File: config.mk
export PLATFORM = asap7
export DESIGN_NAME = tnet_cmd_dispatch
export DESIGN_NICKNAME = d
export VERILOG_FILES = /design/src/rtl/tnet_cmd_pkg.sv /design/src/rtl/tnet_cmd_fifo.sv /design/src/rtl/tnet_cmd_dispatch.sv
export SDC_FILE = /design/constraint.sdc
export NUM_CORES = 1
export LEC_CHECK = 0
export BUFFER_PORTS_ARGS = -buffer_cell BUFx2_ASAP7_75t_R
export CAP_MARGIN = 5
export CORE_MARGIN = 1
export CORE_UTILIZATION = 54
export CORNER = WC
export CTS_BUF_LIST = BUFx16f_ASAP7_75t_R
export CTS_CLUSTER_DIAMETER = 50
export DETAILED_ROUTE_END_ITERATION = 10
export HOLD_SLACK_MARGIN = 3.0
export PLACE_DENSITY = 0.89
export RECOVER_POWER = 25
export SKIP_LAST_GASP = 1
export SLEW_MARGIN = 0
export SYNTH_ARGS = -nofsm -noshare
export SYNTH_HDL_FRONTEND = slang
export SYNTH_SLANG_ARGS = --single-unit
File: constraint.sdc
# times in ps, capacitances in fF
create_clock -name ps_aclk -period 400 [get_ports ps_aclk]
set_input_delay 40 -clock ps_aclk [delete_from_list [all_inputs] [get_ports ps_aclk]]
set_output_delay 40 -clock ps_aclk [all_outputs]
set_load 0.5 [all_outputs]
File: src/rtl/tnet_cmd_pkg.sv
// rtl/tnet_cmd_pkg.sv - shared types and bit positions for the TNET command dispatcher
package tnet_cmd_pkg;

   typedef struct packed {
      logic [4:0]  op;
      logic [15:0] addr;
      logic [15:0] len;
      logic [95:0] dt;
   } tnet_cmd_t;

   typedef enum logic [1:0] {
      ST_IDLE  = 2'd0,
      ST_ISSUE = 2'd1,
      ST_WAIT  = 2'd2
   } tnet_state_e;

   localparam int STS_BUSY      = 0;
   localparam int STS_EMPTY     = 1;
   localparam int STS_FULL      = 2;
   localparam int STS_CNT_LSB   = 3;
   localparam int STS_CNT_MSB   = 6;
   localparam int STS_OVF       = 8;
   localparam int STS_ERR       = 9;
   localparam int STS_TO        = 10;
   localparam int STS_BAD_OP    = 11;
   localparam int STS_STATE_LSB = 12;
   localparam int STS_STATE_MSB = 13;
   localparam int STS_DONE_LSB  = 16;
   localparam int STS_DONE_MSB  = 31;

   localparam int CTRL_EXEC   = 0;
   localparam int CTRL_OP_LSB = 1;
   localparam int CTRL_OP_MSB = 5;
   localparam int CTRL_CLR    = 7;

endpackage

File: src/rtl/tnet_cmd_fifo.sv
// rtl/tnet_cmd_fifo.sv - synchronous command FIFO; a push is accepted when full if a pop
// happens in the same cycle
module tnet_cmd_fifo
   import tnet_cmd_pkg::*;
#(
   parameter int DEPTH = 4,
   localparam int AW = $clog2(DEPTH)
) (
   input  logic          clk_i,
   input  logic          rstn_i,
   input  logic          push_i,
   input  tnet_cmd_t     wdata_i,
   input  logic          pop_i,
   output tnet_cmd_t     rdata_o,
   output logic          full_o,
   output logic          empty_o,
   output logic [AW:0]   count_o
);

   tnet_cmd_t     mem_q [DEPTH];
   logic [AW-1:0] wr_ptr_q;
   logic [AW-1:0] rd_ptr_q;
   logic [AW:0]   count_q;
   logic [AW:0]   count_d;
   logic          push_ok;
   logic          pop_ok;

   assign full_o  = (count_q == (AW+1)'(DEPTH));
   assign empty_o = (count_q == '0);
   assign pop_ok  = pop_i && !empty_o;
   assign push_ok = push_i && (!full_o || pop_ok);
   assign rdata_o = mem_q[rd_ptr_q];
   assign count_o = count_q;

   always_comb begin
      count_d = count_q;
      if (push_ok && !pop_ok) begin
         count_d = count_q + (AW+1)'(1);
      end else if (!push_ok && pop_ok) begin
         count_d = count_q - (AW+1)'(1);
      end
   end

   // Storage carries no reset; only the pointers and count define validity.
   always_ff @(posedge clk_i) begin
      if (push_ok) begin
         mem_q[wr_ptr_q] <= wdata_i;
      end
   end

   always_ff @(posedge clk_i) begin
      if (!rstn_i) begin
         wr_ptr_q <= '0;
         rd_ptr_q <= '0;
         count_q  <= '0;
      end else begin
         if (push_ok) begin
            wr_ptr_q <= wr_ptr_q + AW'(1);
         end
         if (pop_ok) begin
            rd_ptr_q <= rd_ptr_q + AW'(1);
         end
         count_q <= count_d;
      end
   end

endmodule

File: src/rtl/tnet_cmd_dispatch.sv
// rtl/tnet_cmd_dispatch.sv - queues TNET_CTRL exec writes and issues them to the core one at a time
// Optional completion timeout built when TNET_CMD_TIMEOUT_EN is defined.
module tnet_cmd_dispatch
   import tnet_cmd_pkg::*;
#(
   parameter int CMD_DEPTH = 4,
   parameter int TO_W      = 16
) (
   input  logic        ps_aclk,
   input  logic        ps_aresetn,
   input  logic [31:0] TNET_CTRL,
   input  logic [31:0] TNET_CFG,
   input  logic [15:0] TNET_ADDR,
   input  logic [15:0] TNET_LEN,
   input  logic [31:0] RAXI_DT1,
   input  logic [31:0] RAXI_DT2,
   input  logic [31:0] RAXI_DT3,
   output logic        cmd_valid_o,
   input  logic        cmd_ready_i,
   output logic [4:0]  cmd_op_o,
   output logic [15:0] cmd_addr_o,
   output logic [15:0] cmd_len_o,
   output logic [95:0] cmd_dt_o,
   input  logic        cmd_done_i,
   input  logic        cmd_err_i,
   output logic [31:0] CMD_STATUS
);

   localparam int AW = $clog2(CMD_DEPTH);

   tnet_state_e state_q, state_d;
   tnet_cmd_t   cap_q;
   tnet_cmd_t   out_q;
   tnet_cmd_t   fifo_rdata;
   logic        exec_q, exec_prev_q;
   logic        clr_q, clr_prev_q;
   logic        exec_ev, clr_ev, op_zero;
   logic        fifo_push, fifo_pop, fifo_full, fifo_empty;
   logic [AW:0] fifo_count;
   logic        ovf_q, err_q, bad_q, to_q;
   logic        ovf_d, err_d, bad_d;
   logic        ovf_set, bad_set, err_set, to_set, done_evt, to_expire;
   logic [15:0] done_cnt_q;
   logic [31:0] status;
   logic        unused_bits;

   // Fields are captured alongside CTRL so a push uses one coherent snapshot.
   always_ff @(posedge ps_aclk) begin
      if (!ps_aresetn) begin
         cap_q       <= '0;
         exec_q      <= 1'b0;
         exec_prev_q <= 1'b0;
         clr_q       <= 1'b0;
         clr_prev_q  <= 1'b0;
      end else begin
         cap_q       <= '{op: TNET_CTRL[CTRL_OP_MSB:CTRL_OP_LSB], addr: TNET_ADDR, len: TNET_LEN,
                          dt: {RAXI_DT3, RAXI_DT2, RAXI_DT1}};
         exec_q      <= TNET_CTRL[CTRL_EXEC];
         exec_prev_q <= exec_q;
         clr_q       <= TNET_CTRL[CTRL_CLR];
         clr_prev_q  <= clr_q;
      end
   end

   assign exec_ev   = exec_q && !exec_prev_q;
   assign clr_ev    = clr_q && !clr_prev_q;
   assign op_zero   = (cap_q.op == 5'd0);
   assign fifo_pop  = (state_q == ST_IDLE) && !fifo_empty;
   assign fifo_push = exec_ev && !op_zero;
   assign ovf_set   = fifo_push && fifo_full && !fifo_pop;
   assign bad_set   = exec_ev && op_zero;

   tnet_cmd_fifo #(.DEPTH(CMD_DEPTH)) u_fifo (
      .clk_i   (ps_aclk),
      .rstn_i  (ps_aresetn),
      .push_i  (fifo_push),
      .wdata_i (cap_q),
      .pop_i   (fifo_pop),
      .rdata_o (fifo_rdata),
      .full_o  (fifo_full),
      .empty_o (fifo_empty),
      .count_o (fifo_count)
   );

   always_comb begin
      state_d  = state_q;
      done_evt = 1'b0;
      err_set  = 1'b0;
      to_set   = 1'b0;
      case (state_q)
         ST_IDLE: begin
            if (!fifo_empty) state_d = ST_ISSUE;
         end
         ST_ISSUE: begin
            if (cmd_ready_i) state_d = ST_WAIT;
         end
         ST_WAIT: begin
            if (cmd_done_i) begin
               state_d  = ST_IDLE;
               done_evt = 1'b1;
               err_set  = cmd_err_i;
            end else if (to_expire) begin
               state_d = ST_IDLE;
               to_set  = 1'b1;
            end
         end
         default: state_d = ST_IDLE;
      endcase
   end

   // A set in the same cycle as a clear rise wins.
   assign ovf_d = ovf_set || (ovf_q && !clr_ev);
   assign err_d = err_set || (err_q && !clr_ev);
   assign bad_d = bad_set || (bad_q && !clr_ev);

   always_ff @(posedge ps_aclk) begin
      if (!ps_aresetn) begin
         state_q    <= ST_IDLE;
         out_q      <= '0;
         ovf_q      <= 1'b0;
         err_q      <= 1'b0;
         bad_q      <= 1'b0;
         done_cnt_q <= '0;
      end else begin
         state_q <= state_d;
         if (fifo_pop) begin
            out_q <= fifo_rdata;
         end
         ovf_q <= ovf_d;
         err_q <= err_d;
         bad_q <= bad_d;
         if (done_evt) begin
            done_cnt_q <= done_cnt_q + 16'd1;
         end
      end
   end

`ifdef TNET_CMD_TIMEOUT_EN
   logic [TO_W-1:0] to_cnt_q;

   // A loaded value of zero never reaches one, so the timeout stays disabled.
   assign to_expire = (state_q == ST_WAIT) && (to_cnt_q == TO_W'(1));

   always_ff @(posedge ps_aclk) begin
      if (!ps_aresetn) begin
         to_cnt_q <= '0;
         to_q     <= 1'b0;
      end else begin
         if (state_q == ST_ISSUE && cmd_ready_i) begin
            to_cnt_q <= TNET_CFG[TO_W-1:0];
         end else if (state_q == ST_WAIT && to_cnt_q != '0) begin
            to_cnt_q <= to_cnt_q - TO_W'(1);
         end
         to_q <= to_set || (to_q && !clr_ev);
      end
   end

   assign unused_bits = ^{TNET_CTRL[31:8], TNET_CTRL[6], TNET_CFG};
`else
   localparam int unused_to_w = TO_W;

   assign to_expire   = 1'b0;
   assign to_q        = 1'b0;
   assign unused_bits = ^{TNET_CTRL[31:8], TNET_CTRL[6], TNET_CFG, to_set};
`endif

   always_comb begin
      status                              = '0;
      status[STS_BUSY]                    = (state_q != ST_IDLE);
      status[STS_EMPTY]                   = fifo_empty;
      status[STS_FULL]                    = fifo_full;
      status[STS_CNT_MSB:STS_CNT_LSB]     = 4'(fifo_count);
      status[STS_OVF]                     = ovf_q;
      status[STS_ERR]                     = err_q;
      status[STS_TO]                      = to_q;
      status[STS_BAD_OP]                  = bad_q;
      status[STS_STATE_MSB:STS_STATE_LSB] = state_q;
      status[STS_DONE_MSB:STS_DONE_LSB]   = done_cnt_q;
   end

   assign CMD_STATUS  = status;
   assign cmd_valid_o = (state_q == ST_ISSUE);
   assign cmd_op_o    = out_q.op;
   assign cmd_addr_o  = out_q.addr;
   assign cmd_len_o   = out_q.len;
   assign cmd_dt_o    = out_q.dt;

endmodule

File: asap7_excerpts/config.mk
# From asap7/config.mk (excerpt)
# A value set with ?= is a default, which the design's own settings replace.
export DONT_USE_CELLS          = *x1p*_ASAP7* *xp*_ASAP7*
export DONT_USE_CELLS          += SDF* ICG*
export MIN_ROUTING_LAYER       ?= M2
export MIN_CLK_ROUTING_LAYER   ?= M4
export MAX_ROUTING_LAYER       ?= M7
File: asap7_excerpts/tech.lef
# From asap7/lef/asap7_tech_1x_201209.lef (excerpt)
LAYER M2
  TYPE ROUTING ;
  DIRECTION HORIZONTAL ;
  WIDTH 0.018 ;
  PITCH 0.045 0.036 ;
END M2
LAYER M3
  TYPE ROUTING ;
  DIRECTION VERTICAL ;
  PITCH 0.036 ;
  WIDTH 0.018 ;
END M3
LAYER M4
  TYPE ROUTING ;
  DIRECTION HORIZONTAL ;
  PITCH 0.048 ;
  WIDTH 0.024 ;
END M4
LAYER M5
  TYPE ROUTING ;
  DIRECTION VERTICAL ;
  PITCH 0.048 ;
  WIDTH 0.024 ;
END M5
LAYER M6
  TYPE ROUTING ;
  DIRECTION HORIZONTAL ;
  PITCH 0.064 ;
  WIDTH 0.032 ;
END M6
LAYER M7
  TYPE ROUTING ;
  DIRECTION VERTICAL ;
  PITCH 0.064 ;
  WIDTH 0.032 ;
  TYPE ROUTING ;
  DIRECTION VERTICAL ;
END M7
# From asap7/lef/asap7sc7p5t_28_R_1x_220121a.lef (excerpt)
SITE asap7sc7p5t
  CLASS CORE ;
  SIZE 0.054 BY 0.270 ;
END asap7sc7p5t
File: asap7_excerpts/setRC.tcl
# From asap7/setRC.tcl (excerpt)
# Resistance in kohm and capacitance in fF, per um of wire. Final timing uses extracted values instead.
set_layer_rc -layer M2 -resistance 4.62311E-02 -capacitance 1.84542E-01
set_layer_rc -layer M3 -resistance 3.63251E-02 -capacitance 1.53955E-01
set_layer_rc -layer M4 -resistance 2.03083E-02 -capacitance 1.89434E-01
set_layer_rc -layer M5 -resistance 1.93005E-02 -capacitance 1.71593E-01
set_layer_rc -layer M6 -resistance 1.18619E-02 -capacitance 1.76146E-01
set_layer_rc -layer M7 -resistance 1.25311E-02 -capacitance 1.47030E-01
set_wire_rc -signal -resistance 3.23151E-02 -capacitance 1.73323E-01
set_wire_rc -clock -resistance 5.13971E-02 -capacitance 1.44549E-01
File: asap7_excerpts/cells.lib
/* Excerpt of the cell library that the flow read, with its values unchanged. Cells: for some kinds
   of gate, the type with the most instances after synthesis of run 1. Some cells of the worst setup
   path after layout of run 1 are included. Delay tables are given for some arcs of that path. Units
   and nominal conditions, the same in each file, are given once. Everything else is left out. */
/* asap7/lib/NLDM/asap7sc7p5t_OA_RVT_SS_nldm_211120.lib.gz */
library (asap7sc7p5t_OA_RVT_SS_nldm_211120) {
  delay_model : table_lookup;
  capacitive_load_unit (1,ff);
  leakage_power_unit : "1pW";
  time_unit : "1ps";
  voltage_unit : "1V";
  nom_temperature : 100;
  nom_voltage : 0.63;
  operating_conditions (PVT_0P63V_100C) {
    process : 1;
    temperature : 100;
    voltage : 0.63;
  }
  lu_table_template (delay_template_7x7_x1) {
    variable_1 : input_net_transition;
    variable_2 : total_output_net_capacitance;
  }
  cell (OA21x2_ASAP7_75t_R) {
    area : 0.10206;
    leakage_power () {
      value : 2495.68;
    }
    pin (Y) {
      direction : output;
      function : "(A1 * B) + (A2 * B)";
      max_capacitance : 92.16;
      timing () {
        related_pin : "A2";
        timing_sense : positive_unate;
        timing_type : combinational;
        cell_fall (delay_template_7x7_x1) {
          index_1 ("5, 10, 20, 40, 80, 160, 320");
          index_2 ("1.44, 2.88, 5.76, 11.52, 23.04, 46.08, 92.16");
          values ( \
            "36.3542, 41.6425, 50.3107, 65.4492, 93.8916, 149.887, 261.491", \
            "37.5115, 42.8057, 51.4947, 66.6282, 95.089, 151.069, 262.691", \
            "40.2472, 45.5464, 54.2292, 69.3836, 97.8438, 153.856, 265.462", \
            "46.4492, 51.7218, 60.1648, 75.3019, 103.77, 159.76, 271.35", \
            "56.8295, 62.3002, 71.2346, 86.4536, 114.849, 170.728, 282.341", \
            "70.5312, 76.339, 85.5369, 101.148, 129.934, 185.633, 297.183", \
            "88.6394, 95.0506, 104.884, 120.912, 149.792, 206.081, 318.103" \
          );
        }
      }
    }
    pin (A1) {
      direction : input;
      capacitance : 0.513005;
    }
    pin (A2) {
      direction : input;
      capacitance : 0.542924;
    }
    pin (B) {
      direction : input;
      capacitance : 0.531608;
    }
  }
}
/* asap7/lib/NLDM/asap7sc7p5t_SEQ_RVT_SS_nldm_220123.lib */
library (asap7sc7p5t_SEQ_RVT_SS_nldm_220123) {
  lu_table_template (delay_template_7x7) {
    variable_1 : input_net_transition;
    variable_2 : total_output_net_capacitance;
  }
  cell (DFFHQNx1_ASAP7_75t_R) {
    area : 0.2916;
    leakage_power () {
      value : 3148.24;
    }
    pin (QN) {
      direction : output;
      function : "IQN";
      max_capacitance : 46.08;
      timing () {
        related_pin : "CLK";
        timing_sense : non_unate;
        timing_type : rising_edge;
        cell_rise (delay_template_7x7) {
          index_1 ("5, 10, 20, 40, 80, 160, 320");
          index_2 ("0.72, 1.44, 2.88, 5.76, 11.52, 23.04, 46.08");
          values ( \
            "68.8935, 76.5347, 89.0468, 110.158, 148.157, 222.098, 369.315", \
            "70.7005, 78.3365, 90.8545, 111.962, 149.964, 223.905, 371.122", \
            "74.3807, 82.0118, 94.5251, 115.641, 153.635, 227.579, 374.803", \
            "81.1795, 88.81, 101.323, 122.435, 160.434, 234.392, 381.591", \
            "91.51, 99.1698, 111.686, 132.8, 170.79, 244.732, 391.961", \
            "106.218, 113.873, 126.389, 147.51, 185.513, 259.439, 406.666", \
            "126.752, 134.408, 146.944, 168.06, 206.058, 280.033, 427.459" \
          );
        }
      }
    }
    pin (CLK) {
      direction : input;
      capacitance : 0.446638;
    }
    pin (D) {
      direction : input;
      capacitance : 0.524726;
    }
    ff (IQN,IQNN) {
      clocked_on : "CLK";
      next_state : "!D";
    }
  }
}
/* asap7/lib/NLDM/asap7sc7p5t_SIMPLE_RVT_SS_nldm_211120.lib.gz */
library (asap7sc7p5t_SIMPLE_RVT_SS_nldm_211120) {
  lu_table_template (delay_template_7x7_x1) {
    variable_1 : input_net_transition;
    variable_2 : total_output_net_capacitance;
  }
  cell (AND2x2_ASAP7_75t_R) {
    area : 0.08748;
    leakage_power () {
      value : 2258.46;
    }
    pin (Y) {
      direction : output;
      function : "(A * B)";
      max_capacitance : 92.16;
    }
    pin (A) {
      direction : input;
      capacitance : 0.447496;
    }
    pin (B) {
      direction : input;
      capacitance : 0.490388;
    }
  }
  cell (NAND2x1_ASAP7_75t_R) {
    area : 0.08748;
    leakage_power () {
      value : 1019.9;
    }
    pin (Y) {
      direction : output;
      function : "(!A) + (!B)";
      max_capacitance : 46.08;
    }
    pin (A) {
      direction : input;
      capacitance : 0.924899;
    }
    pin (B) {
      direction : input;
      capacitance : 0.924444;
    }
  }
  cell (NOR2x2_ASAP7_75t_R) {
    area : 0.1458;
    pin (Y) {
      direction : output;
      function : "(!A * !B)";
      max_capacitance : 92.16;
      timing () {
        related_pin : "A";
        timing_sense : negative_unate;
        timing_type : combinational;
        cell_fall (delay_template_7x7_x1) {
          index_1 ("5, 10, 20, 40, 80, 160, 320");
          index_2 ("1.44, 2.88, 5.76, 11.52, 23.04, 46.08, 92.16");
          values ( \
            "11.87, 15.5269, 22.6704, 36.7496, 64.7385, 120.591, 232.216", \
            "13.6307, 17.3218, 24.4752, 38.583, 66.4719, 122.514, 233.964", \
            "17.3394, 21.0261, 28.1682, 42.2903, 70.3239, 126.044, 237.526", \
            "23.4837, 28.217, 35.8655, 49.7861, 77.8658, 133.561, 245", \
            "32.3433, 38.6908, 49.063, 65.4783, 93.3332, 148.762, 260.024", \
            "44.9581, 53.5705, 68.2918, 90.2638, 124.331, 180.395, 291.219", \
            "63.4885, 75.2719, 95.1089, 125.308, 172.747, 242.665, 354.188" \
          );
        }
      }
    }
    pin (A) {
      direction : input;
      capacitance : 1.81013;
    }
    pin (B) {
      direction : input;
      capacitance : 1.92722;
    }
  }
}
=== Yosys cells after proc, flatten, opt, wreduce, memory -nomap -nowiden ===
Memory sizes are Yosys's and may differ from the RTL's. A register that Yosys moved wholly into a read port is not among the register bits.
Index checks and enable logic that the tools add are counted.

* Register bits after elaboration: 165
* Input port bits: 197
* Memories kept: 1
* Memory bits (writable): 532

{| class="wikitable"
|+ Memory list
! name !! depth !! bits a word !! read ports !! clocked after memory_dff !! write ports !! RTL line !! text
|-
| u_fifo.mem_q || 4 || 133 || 1 || 1 || 1 || tnet_cmd_fifo.sv:20 || <nowiki>tnet_cmd_t mem_q [DEPTH];</nowiki>
|}

* Add/sub/neg operators: 5
* Reduce and logical (&&, ||, !) cells: 34
* Muxes and demuxes: 12
* Eq/ne operators: 6

{| class="wikitable"
|+ Operators by type and width
! operator !! count
|-
| $add 16x1->16 const B || 1
|-
| $logic_and 1x1->1 || 14
|-
| $logic_not 1->1 || 10
|-
| $mux 1 || 6
|-
| $mux 2 || 3
|-
| $mux 3 || 2
|-
| $pmux 2 s3 || 1
|-
| $logic_not 5->1 || 1
|-
| $add 2x1->2 const B || 2
|-
| $logic_or 1x1->1 || 4
|-
| $ne 2x2->1 const B || 2
|-
| $reduce_bool 2->1 || 2
|-
| $add 3x1->3 const B || 1
|-
| $eq 3x3->1 const B || 1
|-
| $logic_not 3->1 || 1
|-
| $reduce_and 3->1 || 1
|-
| $sub 3x1->3 const B || 1
|-
| $eq 2x1->1 const B || 1
|-
| $eq 2x2->1 const B || 1
|-
| $logic_not 2->1 || 1
|-
| $ne 2x1->1 const B || 1
|}

=== Depth between registers and ports, before layout ===
Gate-level depths: netlist of run 1.

* Word-level depth: 10
* Mapped depth: 9
* Gate-level depth less buffers: 6

=== Hierarchy ===
A second synthesis of run 1 with hierarchy kept.

* Cell total of the unflattened synthesis: 4114
* Area, all modules: 516.059 um^2

{| class="wikitable"
|+ Modules (own cells, without submodules)
! module !! seq. area each (um^2) !! cells each !! times used !! area each (um^2)
|-
| tnet_cmd_fifo || 157.756 || 2824 || 1 || 354.833
|-
| tnet_cmd_dispatch || 84.856 || 1290 || 1 || 161.226
|}

=== Least setup slack after synthesis of run 1 ===
Ideal clock, no wire load.

* Path type: reg-to-reg
* Start point: register done_cnt_q[0]
* End point: register done_cnt_q[12]
* Library setup time: 27.6 ps
* Data arrival time: 416.9 ps
* Clock period less this slack: 444.4 ps
* Data required time: 372.4 ps
* Path buffers: 3
* Cell stages (with the launch flop): 9
* Path slack: -44.4 ps
* Path through: DFFHQNx1 -> OR3x1 -> OR5x1 -> BUFx3 -> OR3x1 -> BUFx6f -> OAI21x1 -> OA211x2 -> BUFx2

* Cells in the longest elaborated chain, start to end: 1

{| class="wikitable"
|+ Ends and longest elaborated chain
! element !! RTL line !! text
|-
| from (decl) || tnet_cmd_dispatch.sv:43 || <nowiki>logic [15:0] done_cnt_q;</nowiki>
|-
| from (signal assigned) || tnet_cmd_dispatch.sv:133 || <nowiki>done_cnt_q <= done_cnt_q + 16'd1;</nowiki>
|-
| $add 16x1->16 || tnet_cmd_dispatch.sv:133 ||
|}

Every way passes these cells.
A chain may end at the register's enable or synchronous reset.

=== Worst setup path after layout of run 1 ===
* Start point: register u_fifo.count_q[1], in the netlist u_fifo.count_o[1]
* End point: register cmd_dt_o[10] (netlist name)

* Cells in the longest elaborated chain, start to end: 3

{| class="wikitable"
|+ Ends and longest elaborated chain
! element !! RTL line !! text
|-
| from (decl) || tnet_cmd_fifo.sv:23 || <nowiki>logic [AW:0] count_q;</nowiki>
|-
| from (signal assigned) || tnet_cmd_fifo.sv:63 || <nowiki>count_q <= count_d;</nowiki>
|-
| $logic_not 3->1 || tnet_cmd_fifo.sv:29 || <nowiki>assign empty_o = (count_q == '0);</nowiki>
|-
| $logic_not 1->1 || tnet_cmd_dispatch.sv:68 || <nowiki>assign fifo_pop = (state_q == ST_IDLE) && !fifo_empty;</nowiki>
|-
| $logic_and 1x1->1 || tnet_cmd_dispatch.sv:68 ||
|}

Every way passes these cells.

=== The excerpt's cells in the synthesized netlist of run 1 ===
{| class="wikitable"
|+ Cells by type
! cell !! count !! area (um^2)
|-
| DFFHQNx1 || 830 || 242.028
|-
| NAND2x1 || 513 || 44.877
|-
| AND2x2 || 445 || 38.929
|-
| OA21x2 || 419 || 42.763
|-
| NOR2x2 || 1 || 0.146
|-
| types not in the excerpt (28) || 1571 || 136.979
|-
| total || 3779 || 505.722
|}

=== Cell delays on the worst setup path of the routed design of run 1 ===
Extracted parasitics: loads include the wires, and delays are computed at the effective capacitance, not at the whole load.

* Path type: reg-to-reg
* Clock arrival at the launching flip-flop: 112.3 ps

{| class="wikitable"
|+ Arc by arc
! cell !! timing arc !! edges !! input wire delay (ps) !! slew at the input (ps) !! output load (fF) !! cell delay (ps) !! output arrival (ps)
|-
| DFFHQNx1 || CLK -> QN || rise -> rise || 0.0 || 24.6 || 3.24 || 98.6 || 210.9
|-
| AND3x2 || A -> Y || rise -> rise || 0.4 || 64.7 || 2.03 || 59.1 || 270.4
|-
| BUFx3 || A -> Y || rise -> rise || 0.1 || 27.8 || 1.41 || 29.6 || 300.1
|-
| OR2x6 || A -> Y || rise -> rise || 0.2 || 13.8 || 6.67 || 34.4 || 334.8
|-
| NOR2x2 || A -> Y || rise -> fall || 2.5 || 26.9 || 4.43 || 27.2 || 364.4
|-
| BUFx2 || A -> Y || fall -> fall || 0.2 || 32.4 || 1.26 || 36.7 || 401.3
|-
| BUFx6f || A -> Y || fall -> fall || 0.1 || 14.2 || 16.98 || 35.2 || 436.7
|-
| OA211x2 || B -> Y || fall -> fall || 12.0 || 54.2 || 1.15 || 68.7 || 517.4
|-
| OA21x2 || A2 -> Y || fall -> fall || 0.1 || 22.5 || 0.83 || 38.8 || 556.3
|}

* Data arrival time: 556.4 ps
* Data required time: 501.8 ps
* Path slack: -54.6 ps

==> out/metrics.cfg, run 1 <==
[critical_path]
r2r-start=u_fifo.count_o[1]
crit_buf_inv=3
cpLargestDelayFamily=simple AND/OR/NAND/NOR gates
crit_chain=AND3x2, BUFx3, OR2x6, NOR2x2, BUFx2, BUFx6f, OA211x2, OA21x2
start_kind=flop
crit_arrival_ps=556
r2r_end=cmd_dt_o[10]
cp-end-kind=flop
r2r_cells=8
reg2reg_slack_ps=-55
slowest_stage=DFFHQNx1
critPathMaxFanout=20
max_stage_delay_ps=99
criticalPathCategory=flop to flop
critPathRequiredTime_ps=502

[sta]
finalCriticalPeriod_ps=455
final.setup.worst_slack_ps=-54.6
setup_tns_ps=-23807
grt_setup_unrepaired=true
skew_ps=13.3
min_period_over_period_pct=114
drv_slew=0
hold_viol_final=0
setup_viol=682
max_freq_mhz=2200
relSlewSlack_pct=42.7
tightest_slew_ps=183

[grt]
grt_max_degree=99
grt_pass1_wl_um=17300
grt-ovfl-total=0
grt_usage_pct=12.5
grt_pass1_vias=33100

[route]
via_per_inst=7.37
drc=0
wl_m3_um=6490
routed_wl_um=12200
route.vias.total=35800
wl_m4_um=1260
post_drt_wl_per_cell_um=2.51
drtPass1Iterations=4
drtAntennaViolNets=0
drtIter0Drc=788
drt-m2-wl_um=4010

[synth]
yosysWarnings=1
ys.flop_type=DFFHQNx1
synth_area_per_cell_um2=0.134
synthCells=3779
postSynth.asyncResetShare_pct=0
ys_seq_elements=830
synth-seq-area-share_pct=47.9
ys_types=33
syn_area_um2=506

[die]
io_pins=363
initial_core_util_pct=54.2
die-width_um=32.6
die_y_um=32.6
dieArea_um2=1060
rows=113
core-area_um2=933

[final_layout]
nNetsFinal=4729
diodes=0
synthToLayoutAreaGrowth_pct=22.0
final_area_um2=617
drive_above_1_share_pct=53.1

[placement]
gp_congestion=0.569
port_buffers=300
placed_area_um2=544
dp_hpwl_um=7210

[power]
vdd_ir_drop_max_uv=5090
power_density_nw_per_um2=11200
power_leakage_nw=9180

[clock_network]
clk_latency_ps=117
clk_path_buf_depth=3
clk_pin_slew_ps=27
cts_max_level=2
tritoncts=built
cts_buffers=45
cts_sinks=830
cts_root_buffer=BUFx16f

[hold_path]
hp-start=RAXI_DT1[24]
min_path_cells=4
min_path_type=input pin to flop
hold_path_end=cap_q[24]

[run_status]
violations=setup timing
status=complete, but fails checks

[flow_run]
drv_cap=0

[metal layers]
metal,up-vias,global-route usage (%)
M7,-,0
M6,2,0
M5,4,2.34
M4,363,2.32
M3,2459,28.4
M2,19300,27.0
M1,13600,-
[tightest hold or removal path: cells and delay by family]
kind | cells | cell delay [ps]
buffers and inverters | 3 | 77
AND/OR/NAND/NOR | 1 | 28
[synthesized netlist by cell type (34+ instances only)]
cell	number	area, µm²
NAND2x1	513	44.9
OR3x1	76	6.65
AND2x2	445	38.9
AOI21x1	282	32.9
OA21x2	419	42.8
BUFx3	106	9.27
BUFx2	177	12.9
DFFHQNx1	830	242
INVx1	419	18.3
BUFx6f	34	4.96
AND3x1	85	7.44
OA211x2	229	26.7
AO21x1	87	7.61
[logic make-up after synthesis]
family | count (synthesis) | share of synthesized area, %
AOI/OAI and AO/OA | 1040 | 22.3
xor gates and xnor gates | 9 | 0.288
buffers and inverters | 752 | 9.55
DFF | 830 | 47.9
other | 1 | 0.00865
and+or+nand+nor | 1147 | 20.0
[metrics by stage]
stage | hold slack [ps] | setup WS (ps) | util, % | total power, mW | cells
finish | 7.72 | -54.6 | 66.2 | 6.89 | 4852
global route | 3.19 | -65.7 | 66.2 | 7.06 | 4852
CTS | 3.03 | -40.2 | 64.3 | 6.61 | 4781
detailed placement | 75.4 | -52.0 | 58.4 | 5.20 | 4282
global placement | 75.3 | -50.8 | 58.4 | 5.16 | 4282
floorplan | 49.6 | -43.8 | - | 4.77 | 3783
[cell usage in the layout (no fill, tap or decap), types with 7 or more instances in the layout]
cell      netlist  routed
DFFHQNx1      830     828
BUFx2         177     791
INVx1         419     427
AND2x2        445     424
OA21x2        419     419
NAND2x1       513     320
AOI21x1       282     282
OA211x2       229     229
NAND2x2         0     193
BUFx6f         34      92
AO21x1         87      87
BUFx12f         7      87
AND3x1         85      84
OR3x1          76      73
BUFx16f         0      54
BUFx3         106      27
AND2x4          1      23
OAI21x1        20      20
INVx2           0      13
BUFx4           0      12
BUFx4f          8       9
XNOR2x2         8       8
INVx3           1       7
BUFx5           0       7
[power by group]
part	switching, mW	total, mW	internal, mW
combinational	1.09	2.47	1.37
clock	0.681	1.41	0.728
sequential	0.266	3.02	2.75
total	2.04	6.89	4.84
[what timing repair did]
action / CTS / global route
gates cloned: 12 / 38
hold endpoints to repair: 139 / 1
hold buffers: 391 / 1
endpoints found under the setup margin: 681 / 686
pin swaps: 8 / 31
setup buffers: 12 / 33
gates resized for setup: 105 / 203
[flip-flops by register name, summed over array words and instances, names as in the netlist, 3 cells and up]
| name | cells |
|---|---|
| u_fifo.count_o | 3 |
| cap_q | 133 |
| done_cnt_q | 16 |
| u_fifo.mem_q | 532 |
| cmd_addr_o | 16 |
| cmd_op_o | 5 |
| cmd_dt_o | 96 |
| cmd_len_o | 16 |
[cell type report]
cell class                      count  area, µm²
Clock buffer                       53       17.0
Clock inverter                     31       1.95
Fill cell                        3540        315
Inverter                          420       18.6
Multi-Input combinational cell   2197        228
Sequential cell                   830        242
Tap cell                          283       8.25
Tie cell                            5      0.219
Timing Repair Buffer             1031        101
Timing Repair inverter              2      0.233
[worst max-delay path by stage]
| stage | startpoint | end | depth (start not counted) | slack, ps |
|---|---|---|---|---|
| floorplan | done_cnt_q[0] | done_cnt_q[12] | 8 | -44 |
| global placement | cap_q[129] | u_fifo.mem_q[1][72] | 7 | -51 |
| detailed placement | cap_q[132] | u_fifo.mem_q[1][71] | 7 | -52 |
| CTS | cap_q[131] | u_fifo.mem_q[1][130] | 8 | -40 |
| global route | cap_q[130] | u_fifo.mem_q[3][95] | 7 | -66 |
| finish | u_fifo.count_o[1] | cmd_dt_o[10] | 8 | -55 |
Power figures use the tool's default switching activity.
==> run 2: changes to the inputs <==
--- a/config.mk
+++ b/config.mk
@@ -14,6 +14,7 @@
 export CTS_CLUSTER_DIAMETER = 50
 export DETAILED_ROUTE_END_ITERATION = 10
 export HOLD_SLACK_MARGIN = 3.0
+export MAX_ROUTING_LAYER = M5
 export PLACE_DENSITY = 0.89
 export RECOVER_POWER = 25
 export SKIP_LAST_GASP = 1
==> run 2 against run 1 <==
Against the previous run: the run ends with slew limit, setup timing unresolved; final cell count fell by 0.10%; power decreased by 2.3%; hold slack improved by 3.9 ps; clock skew rose by 0.54 ps; clock-buffer cell count is 6 lower; worst setup slack improved by 1.6 ps; flip-flop and latch count stayed put; core utilization is 0.21 points lower; via count is 0.15% lower; critical endpoint is now done_cnt_q[13]; fmax increased by 0.36%; largest power group unchanged.
==> out/metrics.cfg, run 2 (synthesized netlist as in run 1, its figures left out) <==
[run_status]
status=complete, but fails checks
violations=slew limit, setup timing

[route]
drc=0  ; unchanged
routed_wl_um=12200  ; about the same
route.vias.total=35700  ; -0.15%
drt-m2-wl_um=4100  ; +2.3%
wl_m3_um=6490  ; about the same
wl_m4_um=1230  ; -2.9%
drtAntennaViolNets=0  ; unchanged
drtIter0Drc=813  ; +3.2%
post_drt_wl_per_cell_um=2.51  ; +0.20%
via_per_inst=7.37  ; about the same
drtPass1Iterations=6  ; +2

[critical_path]
cpLargestDelayFamily=simple AND/OR/NAND/NOR gates
critPathMaxFanout=7  ; -65%
r2r-start=state_q[0]
critPathRequiredTime_ps=489  ; -13 ps
start_kind=flop
slowest_stage=OR5x1
crit_buf_inv=2  ; -1
cp_num_cells=7  ; -1
r2r_end=done_cnt_q[13]
crit_chain=BUFx3, NAND2x2, OR5x1, OR3x2, BUFx2, OAI21x1, OA211x2
max_stage_delay_ps=99  ; about the same
criticalPathCategory=flop to flop
r2r_cells=7  ; -1
crit_arrival_ps=542  ; -15 ps
reg2reg_slack_ps=-53  ; +2 ps
cp-end-kind=flop

[final_layout]
multi_input_area_um2=230  ; +0.58%
diodes=0  ; unchanged
seqCellArea_um2=242  ; unchanged
fin_cells=4847  ; -0.10%
final_cell_mix=DFFHQNx1 (828), BUFx2 (784), INVx1 (427), OA21x2 (419), AND2x2 (408)
nNetsFinal=4726  ; -0.063%
largest_reg_flops=532  ; unchanged
synthToLayoutAreaGrowth_pct=21.7
n_fill_cell=3443  ; -2.7%
drive_above_1_share_pct=53.3  ; +0.17 points
final_util_pct=66.0  ; -0.21 points
regMostFlops=u_fifo.mem_q
final_common_cell=DFFHQNx1

[die]
initial_core_util_pct=54.2  ; unchanged
die_y_um=32.6  ; unchanged
dieArea_um2=1060  ; unchanged
die-width_um=32.6  ; unchanged
core-area_um2=933  ; unchanged
io_pins=363  ; unchanged
rows=113  ; unchanged

[power]
internal_power_mw=4.71  ; -2.8%
clkPwrFrac_pct=19.7  ; -0.7 points
seq_power_share_pct=44.8  ; +1.0 points
power_leakage_nw=9130  ; -0.55%
switching_share_pct=29.9  ; +0.34 points
comb_power_share_pct=35.5  ; -0.3 points
vdd_ir_drop_max_uv=5280  ; +3.6%
power_switching_mw=2.02  ; -1.2%
power_density_nw_per_um2=10900  ; -2.0%

[sta]
setup_viol=741  ; +8.7%
setup_tns_ps=-19879  ; +3928 ps
hold-worst-slack_ps=11.6  ; +3.87 ps
skew_ps=13.8  ; +0.539 ps
hold_viol_final=0  ; unchanged
max_freq_mhz=2210  ; +0.36%
drv_slew=73  ; +73
min_period_over_period_pct=113  ; -0.40 points
tightest_slew_ps=466  ; +282 ps
relSlewSlack_pct=-45.5  ; -88 points
finalCriticalPeriod_ps=453  ; -1.61 ps
grt_setup_unrepaired=true
final.setup.worst_slack_ps=-53.0  ; +1.61 ps

[clock_network]
cts_sinks=830  ; unchanged
clk_latency_ps=117  ; about the same
cts_root_buffer=BUFx16f
clk_path_buf_depth=3  ; unchanged
cts_buffers=45  ; unchanged
cts_max_level=2  ; unchanged
tritoncts=built
clk_pin_slew_ps=23  ; -4 ps

[grt]
grt_usage_pct=16.8  ; +4.3 points
grt_max_degree=73  ; -26%
grt_pass1_vias=33300  ; +0.73%
grt-ovfl-total=0  ; unchanged
grt_pass1_wl_um=17800  ; +2.7%

[flow_run]
drv_cap=0  ; unchanged

[hold_path]
hold_path_end=cap_q[99]
min_path_type=input pin to flop
min_path_cells=4  ; unchanged
hp-start=TNET_LEN[3]

[placement]
gp_congestion=0.616  ; +8.4%
dp_hpwl_um=7260  ; +0.68%
port_buffers=300  ; unchanged
dp.cells=4275  ; -0.16%

run 2: changes by cell type in the layout (fill, tap and decap cells not counted), moves of 4 or more:
cell	change
NAND2x2	+9
BUFx16f	-6
AND2x2	-16
AND2x4	+15
BUFx3	+14
NAND2x1	-9
BUFx2	-7
INVx2	+4
BUFx12f	-7
BUFx5	-4
run 2: cell type report:
class	count	area share, %
tie cells	5	0.0355
repair buffers	1031	16.2
well taps	283	1.34
clock buffers	47	2.45
inverters	420	3.00
multi-input cells	2196	37.3
clock inverters	35	0.360
flip-flops and latches	830	39.3
run 2: power by group through the flow:
stage	registers, mW	logic [mW]	clock network (mW)
after floorplan	3.04	1.73	0
after global placement	3.06	2.08	0
after detailed placement	3.07	2.11	0
after CTS	3.01	2.20	1.32
after global routing	3.04	2.49	1.37
final	3.02	2.39	1.33
run 2: per-stage QoR:
step                setup slack [ps]  area, µm²  power (mW)
CTS                            -41.8        605        6.53
detailed placement             -47.3        543        5.18
floorplan                      -43.8        520        4.77
finish                         -53.0        615        6.73
global placement               -46.9        543        5.14
global route                   -60.1        615        6.90
run 2: worst reg2reg max path, stage by stage, from the launching register on:
cell	delay, ps
DFFHQNx1	87
BUFx3	40
NAND2x2	17
OR5x1	100
OR3x2	85
BUFx2	42
OAI21x1	17
OA211x2	40
run 2: per-layer routing:
| layer | GRT usage, % | part of all wire, % | vias to the layer above |
|---|---|---|---|
| M7 | - | 0 | - |
| M6 | - | 0 | 0 |
| M5 | 2.80 | 3.0 | 0 |
| M4 | 2.13 | 10 | 343 |
| M3 | 29.0 | 53 | 2406 |
| M2 | 28.2 | 34 | 19400 |
| M1 | - | - | 13600 |
run 2: what timing repair did:
action	in CTS	in global routing
hold buffers	397	0
setup endpoints to repair	678	684
pin swaps	7	32
endpoints found under the hold margin	139	0
gates cloned	27	22
resized for setup	186	137
setup buffers	20	29
run 2: worst max path at each step:
| stage | from | to | slack (ps) |
|---|---|---|---|
| final | state_q[0] | done_cnt_q[13] | -53 |
| after floorplan | done_cnt_q[0] | done_cnt_q[12] | -44 |
| after CTS | state_q[0] | done_cnt_q[9] | -42 |
| after global routing | state_q[0] | done_cnt_q[13] | -60 |
| after detailed placement | state_q[0] | u_fifo.mem_q[3][70] | -47 |
| after global placement | cap_q[132] | u_fifo.mem_q[1][61] | -47 |
==> run 3: changes to the inputs <==
--- a/config.mk
+++ b/config.mk
@@ -15,7 +15,7 @@
 export DETAILED_ROUTE_END_ITERATION = 10
 export HOLD_SLACK_MARGIN = 3.0
 export MAX_ROUTING_LAYER = M5
-export PLACE_DENSITY = 0.89
+export PLACE_DENSITY = 0.78
 export RECOVER_POWER = 25
 export SKIP_LAST_GASP = 1
 export SLEW_MARGIN = 0
==> run 3 against run 2 <==
Against the previous run: the flow finishes with violations (setup timing); cell area is 1.3% lower; core utilization is 0.88 points lower; routed wire length is 10% lower; flip-flop and latch count stayed put; global-route usage is 1.4 points lower; power is 0.56% lower; sequential power hardly changed; non-clock buffer count is 24 lower; die area stayed put; first-iteration DRC count is 15% lower; fmax is 1.3% higher; register-to-register slack better by 6 ps; critical path type unchanged.
==> out/metrics.cfg, run 3 (synthesized netlist as in run 1, its figures left out) <==
[sta]
max_freq_mhz=2240  ; +1.3%
final.setup.worst_slack_ps=-47.2  ; +5.76 ps
grt_setup_unrepaired=true
setup_tns_ps=-18094  ; +1786 ps
relSlewSlack_pct=35.1  ; +81 points
finalCriticalPeriod_ps=447  ; -5.76 ps
drv_slew=0  ; -100%
min_period_over_period_pct=112  ; -1.4 points
hold_viol_final=0  ; unchanged
skew_ps=12.6  ; -1.25 ps
tightest_slew_ps=208  ; -258 ps
setup_viol=680  ; -8.2%

[critical_path]
startpoint=state_q[1]
critPathMaxFanout=5  ; -2
cp-end-kind=flop
start_kind=flop
criticalPathCategory=flop to flop
r2r-start=state_q[1]
critPathRequiredTime_ps=489  ; about the same
crit_arrival_ps=537  ; -5 ps

[flow_run]
drv_cap=0  ; unchanged

[grt]
grt-ovfl-total=0  ; unchanged
grt_max_degree=83  ; +14%
grt_pass1_vias=31500  ; -5.5%
grt_pass1_wl_um=16500  ; -7.4%
grt_usage_pct=15.4  ; -1.4 points

[route]
drtAntennaViolNets=0  ; unchanged
drc=0  ; unchanged
via_per_inst=7.06  ; -4.2%
post_drt_wl_per_cell_um=2.27  ; -9.8%
drtIter0Drc=690  ; -15%
drtPass1Iterations=4  ; -2
route.vias.total=34100  ; -4.6%
routed_wl_um=10900  ; -10%

[clock_network]
cts_buffers=45  ; unchanged
clk_path_buf_depth=3  ; unchanged
clk_pin_slew_ps=24  ; about the same
cts_max_level=2  ; unchanged
clk_latency_ps=115  ; -2 ps
tritoncts=built
cts_root_buffer=BUFx16f
cts_sinks=830  ; unchanged

[final_layout]
largest_reg_flops=532  ; unchanged
nNetsFinal=4702  ; -0.51%
final_cell_mix=DFFHQNx1 (828), BUFx2 (795), AND2x2 (443), INVx1 (426), OA21x2 (419)
final_common_cell=DFFHQNx1
fin_cells=4825  ; -0.45%
regMostFlops=u_fifo.mem_q
drive_above_1_share_pct=52.7  ; -0.60 points
synthToLayoutAreaGrowth_pct=20.0
diodes=0  ; unchanged
final_util_pct=65.1  ; -0.88 points

[die]
die-width_um=32.6  ; unchanged
die_y_um=32.6  ; unchanged
initial_core_util_pct=54.2  ; unchanged
rows=113  ; unchanged
core-area_um2=933  ; unchanged
dieArea_um2=1060  ; unchanged
io_pins=363  ; unchanged

[power]
vdd_ir_drop_max_uv=4550  ; -14%
power_leakage_nw=8700  ; -4.6%
power_density_nw_per_um2=11000  ; +0.79%
finalPower_mw=6.70  ; -0.56%

[placement]
dp.cells=4294  ; +0.44%
dp_hpwl_um=7100  ; -2.2%
gp_congestion=0.618  ; +0.18%
port_buffers=300  ; unchanged

[run_status]
status=complete, but fails checks
violations=setup timing

[hold_path]
hp-start=ps_aresetn
min_path_type=input pin to flop

-- run 3: worst max-delay path, cell delays in order (launching register included) --
cell and delay [ps]:
DFFHQNx1 96, BUFx3 40, OR5x1 106, BUFx3 48, OR4x1 57, XNOR2x2 45
AND2x2 28
-- run 3: power by group --
| part | leakage, nW | internal (mW) | switching (mW) | total, mW |
|---|---|---|---|---|
| Clock | 394 | 0.708 | 0.681 | 1.39 |
| Combinational | 5870 | 1.27 | 1.03 | 2.30 |
| Sequential | 2440 | 2.75 | 0.251 | 3.00 |
-- run 3: repair_timing --
item / in CTS / in global routing
hold buffers: 399 / 1
pin swaps: 7 / 10
endpoints found under the hold margin: 138 / 1
setup buffers: 8 / 19
endpoints found under the setup margin: 678 / 681
gates cloned: 4 / 17
resized for setup: 63 / 98
-- run 3: cell type report --
| cell class | count | area (µm²) |
|---|---|---|
| tie | 5 | 0.219 |
| clock inverter | 33 | 2.77 |
| tap | 283 | 8.25 |
| multi-input combinational | 2196 | 227 |
| sequential | 830 | 242 |
| timing repair buffer | 1007 | 92.3 |
| fill | 4185 | 325 |
| inverter | 420 | 18.5 |
| clock buffer | 51 | 16.4 |
-- run 3: worst paths after layout --
| kind | end | slack [ps] | cells past startpoint |
|---|---|---|---|
| max | done_cnt_q[9] | -47 | 6 |
| min | cmd_dt_o[90] | 9 | 2 |
| max reg2reg | done_cnt_q[9] | -47 | 6 |
| min reg2reg | u_fifo.mem_q[1][57] | 75 | 1 |
-- run 3: per-stage QoR --
step                      hold slack [ps]  area, µm²  worst slack (ps)
after global placement               75.2        546             -49.8
after floorplan                      49.6        520             -43.8
final                                8.67        607             -47.2
after CTS                            3.54        599             -43.7
after detailed placement             75.4        546             -48.7
after global routing                 4.23        607             -54.6
-- run 3: per-layer routing --
| layer | global-route usage, % | vias to the layer above | wire (µm) |
|---|---|---|---|
| M4 | 2.09 | 296 | 961 |
| M2 | 27.7 | 18400 | 4130 |
| M7 | - | - | 0 |
| M5 | 2.03 | 0 | 287 |
| M6 | - | 0 | 0 |
| M1 | - | 13500 | - |
| M3 | 25.6 | 1798 | 5570 |
